<file path="config.mk">
export PLATFORM = ihp-sg13g2
export DESIGN_NAME = razor_recovery_ctrl_flat
export DESIGN_NICKNAME = d
export VERILOG_FILES = /design/src/rtl/razor_recovery_ctrl_if.sv /design/src/rtl/razor_recovery_ctrl.sv /design/src/flat_wrapper.sv
export SDC_FILE = /design/constraint.sdc
export NUM_CORES = 1
export LEC_CHECK = 0
export BUFFER_PORTS_ARGS = -buffer_cell sg13g2_buf_2
export CAP_MARGIN = 20
export CORE_MARGIN = 20
export CORE_UTILIZATION = 40
export DETAILED_ROUTE_END_ITERATION = 8
export GPL_ROUTABILITY_DRIVEN = 0
export GPL_TIMING_DRIVEN = 0
export PLACE_DENSITY = 0.72
export SETUP_SLACK_MARGIN = 0.1
export SLEW_MARGIN = 15
export SYNTH_ARGS = -nofsm -noshare
export SYNTH_HDL_FRONTEND = slang
export SYNTH_SLANG_ARGS = --single-unit
</file>
<file path="constraint.sdc">
create_clock -name clk -period 2.5 [get_ports clk]
set_input_delay 0.375 -clock clk [delete_from_list [all_inputs] [get_ports clk]]
set_output_delay 0.375 -clock clk [all_outputs]
set_load 0.01 [all_outputs]
</file>
<file path="src/rtl/razor_recovery_ctrl_if.sv">
// Bundle between the Razor recovery sequencer and the pipeline: per-stage error/PC in,
// flush/stall/PC-restore controls and status out. master = sequencer, slave = pipeline side.
interface razor_recovery_ctrl_if #(
    parameter int NSTAGE = 4,
    parameter int CNT_W  = 16
);
    logic [NSTAGE-1:0]    err_stage;
    logic [NSTAGE*32-1:0] pc_stage;
    logic [NSTAGE-1:0]    flush;
    logic                 stall;
    logic                 pc_sel;
    logic [31:0]          pc_restore;
    logic                 busy;
    logic                 halt;
    logic [CNT_W-1:0]     err_count;

    modport master (
        input  err_stage, pc_stage,
        output flush, stall, pc_sel, pc_restore, busy, halt, err_count
    );

    modport slave (
        output err_stage, pc_stage,
        input  flush, stall, pc_sel, pc_restore, busy, halt, err_count
    );
endinterface

</file>
<file path="src/rtl/razor_recovery_ctrl.sv">
// Razor recovery sequencer: flush oldest faulting stage and younger, restore PC, watch replay, halt after MAX_RETRY failures.
// Optional macro RAZOR_RECOVERY_STATS_EN implements err_count; otherwise err_count is tied to 0.
module razor_recovery_ctrl #(
    parameter int NSTAGE        = 4,
    parameter int REPLAY_CYCLES = 3,
    parameter int MAX_RETRY     = 3,
    parameter int CNT_W         = 16
) (
    input  logic                  clk,
    input  logic                  reset,
    razor_recovery_ctrl_if.master bus
);
    localparam int RW = $clog2(REPLAY_CYCLES + 1);
    localparam int TW = $clog2(MAX_RETRY + 1);

    typedef enum logic [2:0] {
        S_IDLE,
        S_FLUSH,
        S_RESTORE,
        S_REPLAY,
        S_HALT
    } state_t;

    state_t            r_state;
    state_t            w_state_nxt;
    logic [NSTAGE-1:0] r_kmask;
    logic [NSTAGE-1:0] w_kmask;
    logic [31:0]       r_pc_restore;
    logic [31:0]       w_pc_new;
    logic [RW-1:0]     r_replay_cnt;
    logic [TW-1:0]     r_retry;
    logic [TW-1:0]     w_retry_inc;
    logic              w_any_err;
    logic              w_retry_exhausted;
    logic              w_replay_done;
    logic              w_accept;
    logic [NSTAGE-1:0] w_flush;
    logic              w_stall;
    logic              w_pc_sel;
    logic              w_busy;
    logic              w_halt;

    // Mask bit i is set when any stage at or above i faulted, giving bits 0..k for oldest k.
    always_comb begin
        logic acc;
        acc      = 1'b0;
        w_kmask  = '0;
        w_pc_new = '0;
        for (int i = NSTAGE - 1; i >= 0; i--) begin
            acc        = acc | bus.err_stage[i];
            w_kmask[i] = acc;
        end
        for (int i = 0; i < NSTAGE; i++) begin
            if (bus.err_stage[i]) w_pc_new = bus.pc_stage[32*i +: 32];
        end
    end

    assign w_any_err         = |bus.err_stage;
    assign w_retry_inc       = r_retry + TW'(1);
    assign w_retry_exhausted = (w_retry_inc == TW'(MAX_RETRY));
    assign w_replay_done     = (r_replay_cnt <= RW'(1));
    assign w_accept          = w_any_err &&
                               ((r_state == S_IDLE) ||
                                ((r_state == S_REPLAY) && !w_retry_exhausted));

    always_ff @(posedge clk) begin
        if (reset) r_state <= S_IDLE;
        else       r_state <= w_state_nxt;
    end

    // Errors are deliberately not examined in FLUSH/RESTORE: flushed registers can misreport.
    always_comb begin
        w_state_nxt = r_state;
        case (r_state)
            S_IDLE:    if (w_any_err) w_state_nxt = S_FLUSH;
            S_FLUSH:   w_state_nxt = S_RESTORE;
            S_RESTORE: w_state_nxt = S_REPLAY;
            S_REPLAY: begin
                if (w_any_err)          w_state_nxt = w_retry_exhausted ? S_HALT : S_FLUSH;
                else if (w_replay_done) w_state_nxt = S_IDLE;
            end
            S_HALT:    w_state_nxt = S_HALT;
            default:   w_state_nxt = S_IDLE;
        endcase
    end

    always_comb begin
        w_flush  = '0;
        w_stall  = 1'b0;
        w_pc_sel = 1'b0;
        w_busy   = 1'b1;
        w_halt   = 1'b0;
        case (r_state)
            S_IDLE:    w_busy = 1'b0;
            S_FLUSH: begin
                w_flush = r_kmask;
                w_stall = 1'b1;
            end
            S_RESTORE: w_pc_sel = 1'b1;
            S_REPLAY:  w_busy = 1'b1;
            S_HALT: begin
                w_flush = '1;
                w_stall = 1'b1;
                w_halt  = 1'b1;
            end
            default:   w_busy = 1'b0;
        endcase
    end

    always_ff @(posedge clk) begin
        if (reset) begin
            r_kmask      <= '0;
            r_pc_restore <= '0;
            r_replay_cnt <= '0;
            r_retry      <= '0;
        end else begin
            if (w_accept) begin
                r_kmask      <= w_kmask;
                r_pc_restore <= w_pc_new;
            end
            case (r_state)
                S_RESTORE: r_replay_cnt <= RW'(REPLAY_CYCLES);
                S_REPLAY: begin
                    if (r_replay_cnt != '0) r_replay_cnt <= r_replay_cnt - RW'(1);
                    if (w_any_err)          r_retry <= w_retry_inc;
                    else if (w_replay_done) r_retry <= '0;
                end
                default: ;
            endcase
        end
    end

    assign bus.flush      = w_flush;
    assign bus.stall      = w_stall;
    assign bus.pc_sel     = w_pc_sel;
    assign bus.busy       = w_busy;
    assign bus.halt       = w_halt;
    assign bus.pc_restore = r_pc_restore;

`ifdef RAZOR_RECOVERY_STATS_EN
    logic [CNT_W-1:0] r_err_count;

    always_ff @(posedge clk) begin
        if (reset)                               r_err_count <= '0;
        else if (w_accept && (r_err_count != '1)) r_err_count <= r_err_count + CNT_W'(1);
    end

    assign bus.err_count = r_err_count;
`else
    assign bus.err_count = {CNT_W{1'b0}};
`endif
endmodule

</file>
<file path="src/flat_wrapper.sv">
// flat-port wrapper written by rule: the top's interface ports become plain ports
module razor_recovery_ctrl_flat 
#(
    parameter int NSTAGE        = 4,
    parameter int REPLAY_CYCLES = 3,
    parameter int MAX_RETRY     = 3,
    parameter int CNT_W         = 16
)
  (clk, reset, bus_err_stage, bus_pc_stage, bus_flush, bus_stall, bus_pc_sel, bus_pc_restore, bus_busy, bus_halt, bus_err_count);
  razor_recovery_ctrl_if #(.NSTAGE(NSTAGE), .CNT_W(CNT_W)) bus_i ();
  input  logic clk;
  input  logic reset;
  input wire logic [$bits(bus_i.err_stage)-1:0] bus_err_stage;
  input wire logic [$bits(bus_i.pc_stage)-1:0] bus_pc_stage;
  output wire logic [$bits(bus_i.flush)-1:0] bus_flush;
  output wire logic [$bits(bus_i.stall)-1:0] bus_stall;
  output wire logic [$bits(bus_i.pc_sel)-1:0] bus_pc_sel;
  output wire logic [$bits(bus_i.pc_restore)-1:0] bus_pc_restore;
  output wire logic [$bits(bus_i.busy)-1:0] bus_busy;
  output wire logic [$bits(bus_i.halt)-1:0] bus_halt;
  output wire logic [$bits(bus_i.err_count)-1:0] bus_err_count;
  assign bus_i.err_stage = bus_err_stage;
  assign bus_i.pc_stage = bus_pc_stage;
  assign bus_flush = bus_i.flush;
  assign bus_stall = bus_i.stall;
  assign bus_pc_sel = bus_i.pc_sel;
  assign bus_pc_restore = bus_i.pc_restore;
  assign bus_busy = bus_i.busy;
  assign bus_halt = bus_i.halt;
  assign bus_err_count = bus_i.err_count;
  razor_recovery_ctrl #(.NSTAGE(NSTAGE), .REPLAY_CYCLES(REPLAY_CYCLES), .MAX_RETRY(MAX_RETRY), .CNT_W(CNT_W)) u_core (.clk(clk), .reset(reset), .bus(bus_i));
endmodule
</file>
Word-level counts from Yosys, hierarchy flattened

Index checks and enable logic that the tools add are counted.

Add/subtract/negate cells: 2
Bitwise gates (word level): 3
Equality and inequality tests: 8
Reductions and logical operators: 14
Order comparisons: 1
Muxes and demuxes: 18

Operators with widths:

| cell                | count |
|---|---|
| $mux 32             | 4 |
| $pmux 3 s5          | 1 |
| $mux 3              | 4 |
| $pmux 4 s2          | 1 |
| $reduce_or 4->1     | 2 |
| $eq 3x2->1 const B  | 2 |
| $mux 2              | 3 |
| $reduce_and 2->1    | 3 |
| $reduce_bool 2->1   | 3 |
| $mux 1              | 4 |
| $pmux 2 s2          | 1 |
| $eq 3x1->1 const B  | 1 |
| $eq 3x3->1 const B  | 1 |
| $logic_not 3->1     | 1 |
| $ne 3x1->1 const B  | 1 |
| $or 1x1->1          | 3 |
| $add 2x1->2 const B | 1 |
| $eq 2x2->1 const B  | 1 |
| $le 2x1->1 const B  | 1 |
| $logic_and 1x1->1   | 2 |
| $ne 2x1->1 const B  | 1 |
| $ne 2x2->1 const B  | 1 |
| $reduce_or 2->1     | 1 |
| $sub 2x1->2 const B | 1 |
| other kinds (2)     | 2 |

Bits of input ports: 134
Register bits after elaboration: 43
Word-level logic and storage cells: 51

Longest topological paths before layout

Gate-level depths: netlist of the first run.

Word-level depth: 6
Depth in mapped cells: 7

Least setup slack after synthesis of the first run

Ideal clock, no wire load.

Kind: input -> register
Start point: input bus_err_stage[3]
End point: register u_core.r_pc_restore[0] (netlist: u_core.bus.pc_restore[0])
Data required time: 2378 ps
Stages: 6
Path buffers: 3
Library setup time: 122 ps
Slack: 1194 ps
Arrival time: 1184 ps
Path through: buf_8 > nor4_2 > or3_1 > buf_8 > buf_16 > mux2_1

Cells in the longest elaborated chain, start to end: 2

Ends and longest elaborated chain:

| element                | line                       | RTL |
|---|---|---|
| start: declaration     | flat_wrapper.sv:13         | `input wire logic [$bits(bus_i.err_stage)-1:0] bus_err_stage;` |
| $reduce_or 4->1        | razor_recovery_ctrl.sv:58  | `assign w_any_err = \|bus.err_stage;` |
| $logic_and 1x1->1      | razor_recovery_ctrl.sv:62  | `assign w_accept = w_any_err &&` |
| end signal: assignment | razor_recovery_ctrl.sv:119 | `r_pc_restore <= w_pc_new;` |
| end: declaration       | razor_recovery_ctrl.sv:28  | `logic [31:0] r_pc_restore;` |

Parallel ways exist; a longest one is shown, timed or not.
A chain may end at the register's enable or synchronous reset.

Final worst setup path of the first run

Start point: input bus_err_stage[3]
End point: register u_core.r_pc_restore[17] (netlist: u_core.bus.pc_restore[17])

The elaborated chain is that of the path after synthesis.

==> impl_metrics.ini, run 1 <==
[status]
status = finished clean

[clock_tree]
cts_num_sinks = 43
cts-resized-gates = 0
root_buffer = buf_4
cts_buffer_depth = 2
clk_latency_ns = 0.23
clk_pin_slew_ns = 0.04
cts_inserted_buffers = 9
cts_hold_buf = 0
postCtsSetupRepairBufs = 0
tritoncts = built
htree_levels = 3

[critical_path]
cp.depth = 8
critPathRequiredTime_ns = 2.61
crit_type = in -> reg
cp_max_fo = 8
arrival_ns = 1.70
crit_family = buffers and inverters
path_cells = buf_8 > buf_1 > nor4_2 > or3_1 > buf_8 > buf_16 > buf_1 > mux2_1
r2r_cells = 7
cpMaxStageDelayCell = nor4_2
cp_num_buf_inv = 5
max_stage_delay_ns = 0.34
start_kind = input pin
crit_path_end_kind = flop

[final_layout]
diodes = 0
areaGrowthSynthToFinish_pct = 42.64
multiInputGateArea_um2 = 2749
final_layout_size_suffix_gt1_share_pct = 30.10
final_nets = 749
layout.area.seq_um2 = 2107
fillers = 764
final_area_um2 = 7751

[grt]
first_global_vias = 3466
grt_usage_pct = 9.338
antenna_found_initial = 0
grt_max_degree = 9
grt_overflow = 0
grt_first_pass_wirelength_mm = 24.90

[timing]
finalHoldViolations = 0
fin_tns_setup_ns = 0
tightest_slew_ns = 0.3237
setup_viol = 0
period_needed_ns = 1.597
setup_slack_ns = 0.9026
final_max_slew_viol_count = 0
rsz0062_at_grt = false
maxSlewHeadroom_pct = 87.09
fin_crit_sh_pct = 63.89
skew_ns = 0.006578
drv_fanout = 0
fmaxAchievable_mhz = 626.0

[detailed_routing]
ant_nets = 0
drtIter0Drc = 175
viasPerCell = 5.379
drcViolationCount = 0
detail_route.wl_per_cell_um = 27.43
drt-total-wl_mm = 16.95
drt-metal2-wl_mm = 8.748
metal3RoutedLength_mm = 7.627
first_pass_iters = 4
top_layer = Metal5
wl_metal4_um = 503
via_count = 3324

[die]
coreArea_um2 = 13170
die_h_um = 156.6
io_pins = 190
nWellTaps = 0
dieArea_um2 = 24510
initial_utilization_pct = 41.25
rows = 30
die_x_um = 156.6

[yosys]
ys_seq_area_share_pct = 38.76
synth-simple-area-share_pct = 20.94
synth_cell_types = 27
ys_ff_latch = 43
synth_compound_area_share_pct = 17.43
avgSynthCellArea_um2 = 15.57
ys_warn_count = 1
synthMuxAreaShare_pct = 11.69
yosysTopAreaCell = dfrbpq_1
syn_inst = 349
synth_comb_area_leader = simple AND/OR/NAND/NOR gates
synth_top_area_share_pct = 38.76
yosys-top-cells-area = dfrbpq_1, mux2_1, a221oi_1
synthXorXnorAreaFrac_pct = 0.5342
netlist_area_um2 = 5434

[power_and_ir_drop]
power.total_uw = 1817
p_leak_uw = 0.3785
power_density_nw_per_um2 = 234.5
max-vdd-ir-drop_v = 0.003410

[job]
maxCapViolCount = 0

[placement]
place_ws_ns = 0.6515
placedInstanceArea_um2 = 7593
portBuffers = 170
dp_hpwl_mm = 14.59

[min_path]
worstHoldPathType = reg -> reg
hold_depth = 2
-- layout by cell type (no fill, tap or decap), drive strengths merged, types with 15 or more instances in the layout --
cell / netlist / final
o21ai: 35 / 35
dfrbpq: 43 / 43
a221oi: 33 / 33
nor3: 34 / 34
mux2: 35 / 35
inv: 10 / 15
nand2b: 37 / 37
tiehi: 1 / 43
buf: 49 / 256
nor2b: 35 / 35
tielo: 1 / 16
-- metrics by stage --
stage,cells,utilization (%),hold slack [ns]
2_1_floorplan,406,-,0.2734
5_1_grt,618,58.84,0.3144
6_report,618,58.84,0.2990
4_1_cts,618,58.84,0.3020
3_5_place_dp,604,57.64,0.2891
3_3_place_gp,576,56.10,0.2866
-- flip-flops by register name (all words and copies together), names as in the netlist --
name                   count
u_core.r_kmask             4
u_core.r_state             3
u_core.r_retry             2
u_core.bus.pc_restore     32
u_core.r_replay_cnt        2
-- logic make-up (layout without fill, tap and decap cells) --
kind of cell / after synthesis / after routing
buffers and inverters: 59 / 271
XOR/XNOR: 2 / 2
flip-flops: 43 / 43
other: 2 / 59
AND/OR/NAND/NOR: 124 / 124
AO/OA/AOI/OAI: 84 / 84
multiplexers: 35 / 35
-- worst register-to-register path, stage by stage (launching register included) --
cell and delay, ns:
dfrbpq_1 0.27, nor2_1 0.13, a21oi_1 0.14, or3_1 0.14, buf_8 0.11, buf_16 0.08
buf_1 0.21, mux2_1 0.22
-- synth_stat cells --
| master | number |
|---|---|
| nor4_2 | 1 |
| buf_1 | 43 |
| a21oi_1 | 14 |
| a21o_1 | 1 |
| or3_1 | 3 |
| o21ai_1 | 35 |
| mux2_1 | 35 |
| a221oi_1 | 33 |
| a22oi_1 | 1 |
| buf_4 | 1 |
| nor3_1 | 34 |
| dfrbpq_1 | 43 |
| nand3b_1 | 1 |
| buf_8 | 2 |
| xor2_1 | 1 |
| nor2b_1 | 35 |
| inv_1 | 10 |
| or2_1 | 2 |
| buf_16 | 3 |
| tielo | 1 |
| nand2_1 | 3 |
| xnor2_1 | 1 |
| and2_1 | 1 |
| tiehi | 1 |
| nor4_1 | 1 |
| nor2_1 | 6 |
| nand2b_1 | 37 |
-- worst paths after layout --
| path | slack (ns) | end | from |
|---|---|---|---|
| hold / removal | 0.30 | u_core.r_kmask[0] | u_core.r_kmask[0] |
| setup / recovery | 0.90 | u_core.bus.pc_restore[17] | bus_err_stage[3] |
| hold reg to reg | 0.30 | u_core.r_kmask[0] | u_core.r_kmask[0] |
| setup reg to reg | 1.09 | u_core.bus.pc_restore[17] | u_core.r_state[0] |
-- cell type report --
class                   count  area share [%]
repair buffers            198           22.52
clock inverters             5          0.3511
inverters                  10          0.7022
flip-flops and latches     43           27.18
tie cells                  59           5.524
clock buffers               9           1.685
plain buffers              49           6.578
multi-input cells         245           35.46
-- metal layers --
layer,vias to the layer above,GRT usage (%)
Metal3,89,15.29
Metal4,4,0.2849
Metal1,1749,-
Metal5,-,0
Metal2,1482,22.66
-- power breakdown --
part	internal (µW)	switching (µW)
clock network	138	158
logic	264	200
registers	1030	26.9
(Power assumes the default switching activity.)
==> inputs of run 2 (changes only) <==
Settings changed: ABC_AREA set to 1.
Clock period 2.5 ns to 1.3 ns, I/O delays scaled along.
==> run 2 against run 1 <==
Sequential power is 93% higher. Largest cell class unchanged. Combinational power rose to 2.5 times the previous value. Flip-flop and latch count stayed put. Power increased by 110%. Register-to-register slack lost 1.1 ns. Area after synthesis up 15%. Worst hold slack worse by 0.13 ns. Clock-buffer cell count stayed put. The flow now finishes with violations (negative setup slack). Critical path type is now reg -> reg. Utilization is 0.87 points higher. Synthesized cell count is 57% higher.
==> impl_metrics.ini, run 2 <==
[status]
status = finished with violations
violations = negative setup slack

[power_and_ir_drop]
power_density_nw_per_um2 = 423.3
max-vdd-ir-drop_v = 0.008930
intPower_uw = 2872
power_switching_uw = 942.7
switching_share_pct = 24.71
seq_power_share_pct = 53.6
clockPowerShare_pct = 15.5
p_leak_uw = 0.4276
pwr-share-comb_pct = 30.9

[detailed_routing]
wl_metal4_um = 825
detail_route.wl_per_cell_um = 23.04
first_pass_iters = 4
drt-metal2-wl_mm = 10.16
via_count = 4219
drt-total-wl_mm = 19.47
drcViolationCount = 0
drtIter0Drc = 184
metal3RoutedLength_mm = 8.486
ant_nets = 0
viasPerCell = 4.993

[die]
coreArea_um2 = 15100
io_pins = 190
die_h_um = 165.0
rows = 32
initial_utilization_pct = 41.38
die_x_um = 165.0
nWellTaps = 0
dieArea_um2 = 27220

[yosys]
ys_ff_latch = 43
synth-simple-area-share_pct = 31.72
ys.flop_type = dfrbpq_1
yosys-top-cells-area = dfrbpq_1, inv_1, nand2_1
synth_comb_area_leader = simple AND/OR/NAND/NOR gates
avgSynthCellArea_um2 = 11.38
synthMuxAreaShare_pct = 0
ys_seq_area_share_pct = 33.73
synth_top_area_share_pct = 33.73
yosysMostFrequentCell = inv_1
synth_common_cells = inv_1, nand2_1, o21ai_1
synthXorXnorAreaFrac_pct = 0.2324
synth_cell_types = 23
synth_compound_area_share_pct = 14.56
yosysTopAreaCell = dfrbpq_1
ys_warn_count = 1
netlist_area_um2 = 6247
syn_inst = 549

[clock_tree]
tritoncts = built
cts_num_sinks = 43
cts_inserted_buffers = 9
root_buffer = buf_4
cts_hold_buf = 0
htree_levels = 3
clk_latency_ns = 0.23
cts_buffer_depth = 2
clk_pin_slew_ns = 0.04

[critical_path]
crit_type = reg -> reg
max_stage_delay_ns = 0.21
arrival_ns = 1.42
cp_max_fo = 4
crit_path_end_kind = flop
start_kind = flop
cp_num_buf_inv = 9
path_cells = inv_4 > nand3_1 > buf_1 > buf_1 > buf_1 > buf_1 > buf_1 > buf_1 > buf_2 > buf_2 > a21oi_2 > nand2_2 > nand2_2 > nor2_1
critPathRequiredTime_ns = 1.42
r2r_cells = 14
cp_common_cell = buf_1
rrSetupSlack_ns = -0.002
crit-reg2reg-launch = u_core.r_state[1]
crit_family = buffers and inverters
r2r-end = u_core.r_state[0]
cpMaxStageDelayCell = dfrbpq_2

[grt]
antenna_found_initial = 0
grt_overflow = 0
grt_max_degree = 9
grt_first_pass_wirelength_mm = 28.47
grt_usage_pct = 9.397
first_global_vias = 4211

[timing]
skew_ns = 0.005448
maxSlewHeadroom_pct = 89.83
fmaxAchievable_mhz = 768.2
drv_fanout = 0
setup_slack_ns = -0.001731
period_needed_ns = 1.302
setup_viol = 1
finalHoldViolations = 0
holdWs_ns = 0.1644
final_max_slew_viol_count = 0
tightest_slew_ns = 0.2549
fin_crit_sh_pct = 100.1
rsz0062_at_grt = true

[min_path]
hold_depth = 2
worstHoldPathType = in -> reg
hold_path.startpoint = reset
holdPathEnd = u_core.r_kmask[0]

[final_layout]
final_area_um2 = 9014
final_layout_size_suffix_gt1_share_pct = 30.77
final_util_pct = 59.71
areaGrowthSynthToFinish_pct = 44.29
multiInputGateArea_um2 = 2948
final_nets = 976
largest_reg_flops = 32
diodes = 0
final_common_cell = buf_2
fillers = 873
layout.area.seq_um2 = 2112
final_cell_mix = buf_2, inv_1, nand2_1

[placement]
dp_hpwl_mm = 16.13
placedInstanceArea_um2 = 8430
portBuffers = 171

[job]
maxCapViolCount = 0
[run 2: cell count changes in the layout (fill, tap and decap cells not counted), moves of 16 or more]
| cell | change |
|---|---|
| a221oi_1 | -33 |
| nand2_2 | +21 |
| nor2b_1 | +16 |
| nand2b_1 | -35 |
| a22oi_1 | +31 |
| mux2_1 | -35 |
| o21ai_1 | +20 |
| nand3_1 | +38 |
| inv_1 | +114 |
| nand2_1 | +77 |
| nor3_1 | -32 |
[run 2: kinds of logic (layout without fill, tap and decap cells)]
kind of cell,after synthesis,count (layout)
AND/OR/NAND/NOR,229,229
other,2,59
flip-flops,43,43
AO/OA/AOI/OAI,94,94
buffers and inverters,180,419
XOR/XNOR,1,1
[run 2: through the flow]
stage,setup TNS (ns),power [µW],setup slack (ns),instances
6_report,-0.001731,3816,-0.001731,845
5_1_grt,-1.699,4004,-0.09998,845
4_1_cts,0,3762,0.1012,835
3_5_place_dp,-17.37,3115,-0.5627,807
3_3_place_gp,-3.515,3055,-0.1225,777
2_1_floorplan,0,2685,0.1247,606
[run 2: metal layers]
metal	global-route usage [%]	vias up	part of all wire (%)
Metal1	-	2227	-
Metal2	23.94	1840	52
Metal3	14.68	152	44
Metal4	0	0	4.2
Metal5	0	-	0
[run 2: area by class of cell]
type,instances,area share (%)
multi-input cells,324,32.71
flip-flops and latches,43,23.43
repair buffers,225,23.19
inverters,132,8.293
plain buffers,48,5.878
tie cells,59,4.750
clock buffers,9,1.449
clock inverters,5,0.3019
[run 2: worst max path at each step]
stage               slack [ns]                   endpoint  cells after the start               from
finish                  -0.002          u_core.r_state[0]                     14  u_core.r_state[1]
global placement         -0.12  u_core.bus.pc_restore[13]                     11   bus_err_stage[1]
CTS                       0.10  u_core.bus.pc_restore[15]                     12  u_core.r_state[0]
detailed placement       -0.56  u_core.bus.pc_restore[19]                     12   bus_err_stage[1]
floorplan                 0.12  u_core.bus.pc_restore[17]                     12   bus_err_stage[3]
global route              -0.1          u_core.r_state[0]                     13  u_core.r_state[1]
[run 2: power by group through the flow]
| stage | sequential (µW) | clock (µW) | combinational, µW |
|---|---|---|---|
| 2_1_floorplan | 2080 | 0 | 601 |
| 3_3_place_gp | 2060 | 0 | 997 |
| 3_5_place_dp | 2060 | 0 | 1050 |
| 4_1_cts | 2050 | 604 | 1110 |
| 5_1_grt | 2050 | 658 | 1290 |
| 6_report | 2050 | 592 | 1180 |
[run 2: what timing repair did]
item	in CTS	in global routing
endpoints found under the setup margin	41	42
pin swaps	4	7
gates resized for setup	33	26
setup buffers	14	10
==> inputs of run 3 (changes only) <==
Settings changed: BUFFER_PORTS_ARGS -buffer_cell sg13g2_buf_2 to -buffer_cell sg13g2_buf_1, CTS_CLUSTER_SIZE set to 7.
==> run 3 against run 2 <==
Highest routed layer unchanged. First-iteration DRC count rose by 6.5%. Via count fell by 2.6%. Maximum frequency rose by 8.2%. Register-to-register slack improved by 0.099 ns. Largest power group unchanged. Power fell by 0.18%. The flow now finishes without violations. Worst setup slack improved by 0.099 ns.
==> impl_metrics.ini, run 3 (synthesized netlist as in run 2, its figures left out) <==
[critical_path]
crit_path_end_kind = flop
cp_max_fo = 8
max_stage_delay_ns = 0.22
crit-reg2reg-launch = u_core.r_state[1]
start_kind = flop
cpMaxStageDelayCell = dfrbpq_2
cp_num_buf_inv = 5
crit_type = reg -> reg
r2r_cells = 11
arrival_ns = 1.32
crit_family = simple AND/OR/NAND/NOR gates
path_cells = nand2_2 > nor2_2 > nand3_1 > buf_8 > buf_16 > nand2_2 > buf_8 > buf_16 > buf_16 > nand2_2 > nor2b_2
rrSetupSlack_ns = 0.1
r2r-end = u_core.bus.pc_restore[25]
critPathRequiredTime_ns = 1.42

[placement]
placedInstanceArea_um2 = 8119
portBuffers = 171
dp_cells = 807
dp_hpwl_mm = 15.93

[clock_tree]
clk_latency_ns = 0.23
cts_buffer_depth = 2
cts_hold_buf = 0
htree_levels = 3
cts_num_sinks = 43
root_buffer = buf_4
tritoncts = built
clk_pin_slew_ns = 0.05
cts_inserted_buffers = 9

[die]
coreArea_um2 = 15100
io_pins = 190
rows = 32
dieArea_um2 = 27220
nWellTaps = 0
die_h_um = 165.0
initial_utilization_pct = 41.38
die_x_um = 165.0

[timing]
final_max_slew_viol_count = 0
maxSlewHeadroom_pct = 91.57
setup_viol = 0
tightest_slew_ns = 0.2114
finalHoldViolations = 0
fmaxAchievable_mhz = 831.5
drv_fanout = 0
fin_tns_setup_ns = 0
period_needed_ns = 1.203
fin_crit_sh_pct = 92.51
rsz0062_at_grt = true
skew_ns = 0.004401

[power_and_ir_drop]
power_density_nw_per_um2 = 428.0
power.total_uw = 3809
intPower_uw = 2856
power_switching_uw = 952.1
switching_share_pct = 25.00
max-vdd-ir-drop_v = 0.01340
p_leak_uw = 0.4280
pwr-share-comb_pct = 30.7
seq_power_share_pct = 53.6
clockPowerShare_pct = 15.7

[status]
status = finished clean

[final_layout]
fillers = 908
finalNonFillerCells = 845
multiInputGateArea_um2 = 3001
final_cell_mix = buf_1, inv_1, nand2_1
final_area_um2 = 8898
final_common_cell = buf_1
diodes = 0
layout.area.seq_um2 = 2112
final_nets = 976
final_layout_size_suffix_gt1_share_pct = 12.43
largest_reg_flops = 32
areaGrowthSynthToFinish_pct = 42.43

[detailed_routing]
via_count = 4109
ant_nets = 0
drtIter0Drc = 196
viasPerCell = 4.863
drt-total-wl_mm = 19.14
detail_route.wl_per_cell_um = 22.65
first_pass_iters = 4
drcViolationCount = 0

[grt]
grt_first_pass_wirelength_mm = 28.13
antenna_found_initial = 0
grt_overflow = 0
grt_max_degree = 9
first_global_vias = 4151
grt_usage_pct = 9.308

[min_path]
hold_depth = 2
worstHoldPathType = in -> reg
holdPathEnd = u_core.r_kmask[0]
hold_path.startpoint = reset

[job]
maxCapViolCount = 0
## run 3: how the worst max path moves through the flow
stage | startpoint | endpoint | depth (start not counted)
after floorplan | bus_err_stage[3] | u_core.bus.pc_restore[17] | 12
after global placement | bus_err_stage[1] | u_core.bus.pc_restore[15] | 11
after detailed placement | bus_err_stage[1] | u_core.bus.pc_restore[12] | 12
after CTS | bus_err_stage[1] | u_core.bus.pc_restore[12] | 12
after global routing | u_core.r_state[1] | u_core.r_state[1] | 12
final | u_core.r_state[1] | u_core.bus.pc_restore[25] | 11
## run 3: worst reg2reg max path, delay by kind of cell, from the launching register on
| kind | cells | stage delay (ns) |
|---|---|---|
| AND/OR/NAND/NOR | 6 | 0.45 |
| flip-flops | 1 | 0.22 |
| buffers and inverters | 5 | 0.43 |
## run 3: layout make-up
cell class	count	share of cell area, %
Tie cell	59	4.812
Clock buffer	9	1.468
Timing Repair Buffer	225	21.29
Sequential cell	43	23.74
Buffer	48	6.423
Inverter	132	8.238
Clock inverter	5	0.3059
Multi-Input combinational cell	324	33.73
## run 3: power by group through the flow
stage	combinational (µW)	clock, µW	sequential, µW
floorplan	601	0	2080
global placement	927	0	2060
detailed placement	979	0	2060
CTS	1050	614	2040
global route	1290	676	2050
finish	1170	598	2040
## run 3: stage by stage
step,setup slack (ns),hold slack (ns),utilization (%)
3_3_place_gp,-0.1134,0.2917,52.34
4_1_cts,0.09202,0.1512,56.44
2_1_floorplan,0.1247,0.2782,-
6_report,0.09733,0.1728,58.94
5_1_grt,0.008734,0.1546,58.94
3_5_place_dp,-0.5560,0.3034,53.79
## run 3: what timing repair did
item | 4_1_cts | 5_1_grt
pin swaps | 5 | 5
setup buffers | 12 | 12
resized for setup | 37 | 46
setup endpoints to repair | 41 | 40
## run 3: layer usage
| layer | GRT usage [%] | wire length [µm] | vias up |
|---|---|---|---|
| Metal5 | 0 | 0 | - |
| Metal4 | 0.3377 | 883 | 0 |
| Metal3 | 14.75 | 8456 | 129 |
| Metal2 | 23.12 | 9796 | 1757 |
| Metal1 | - | - | 2223 |
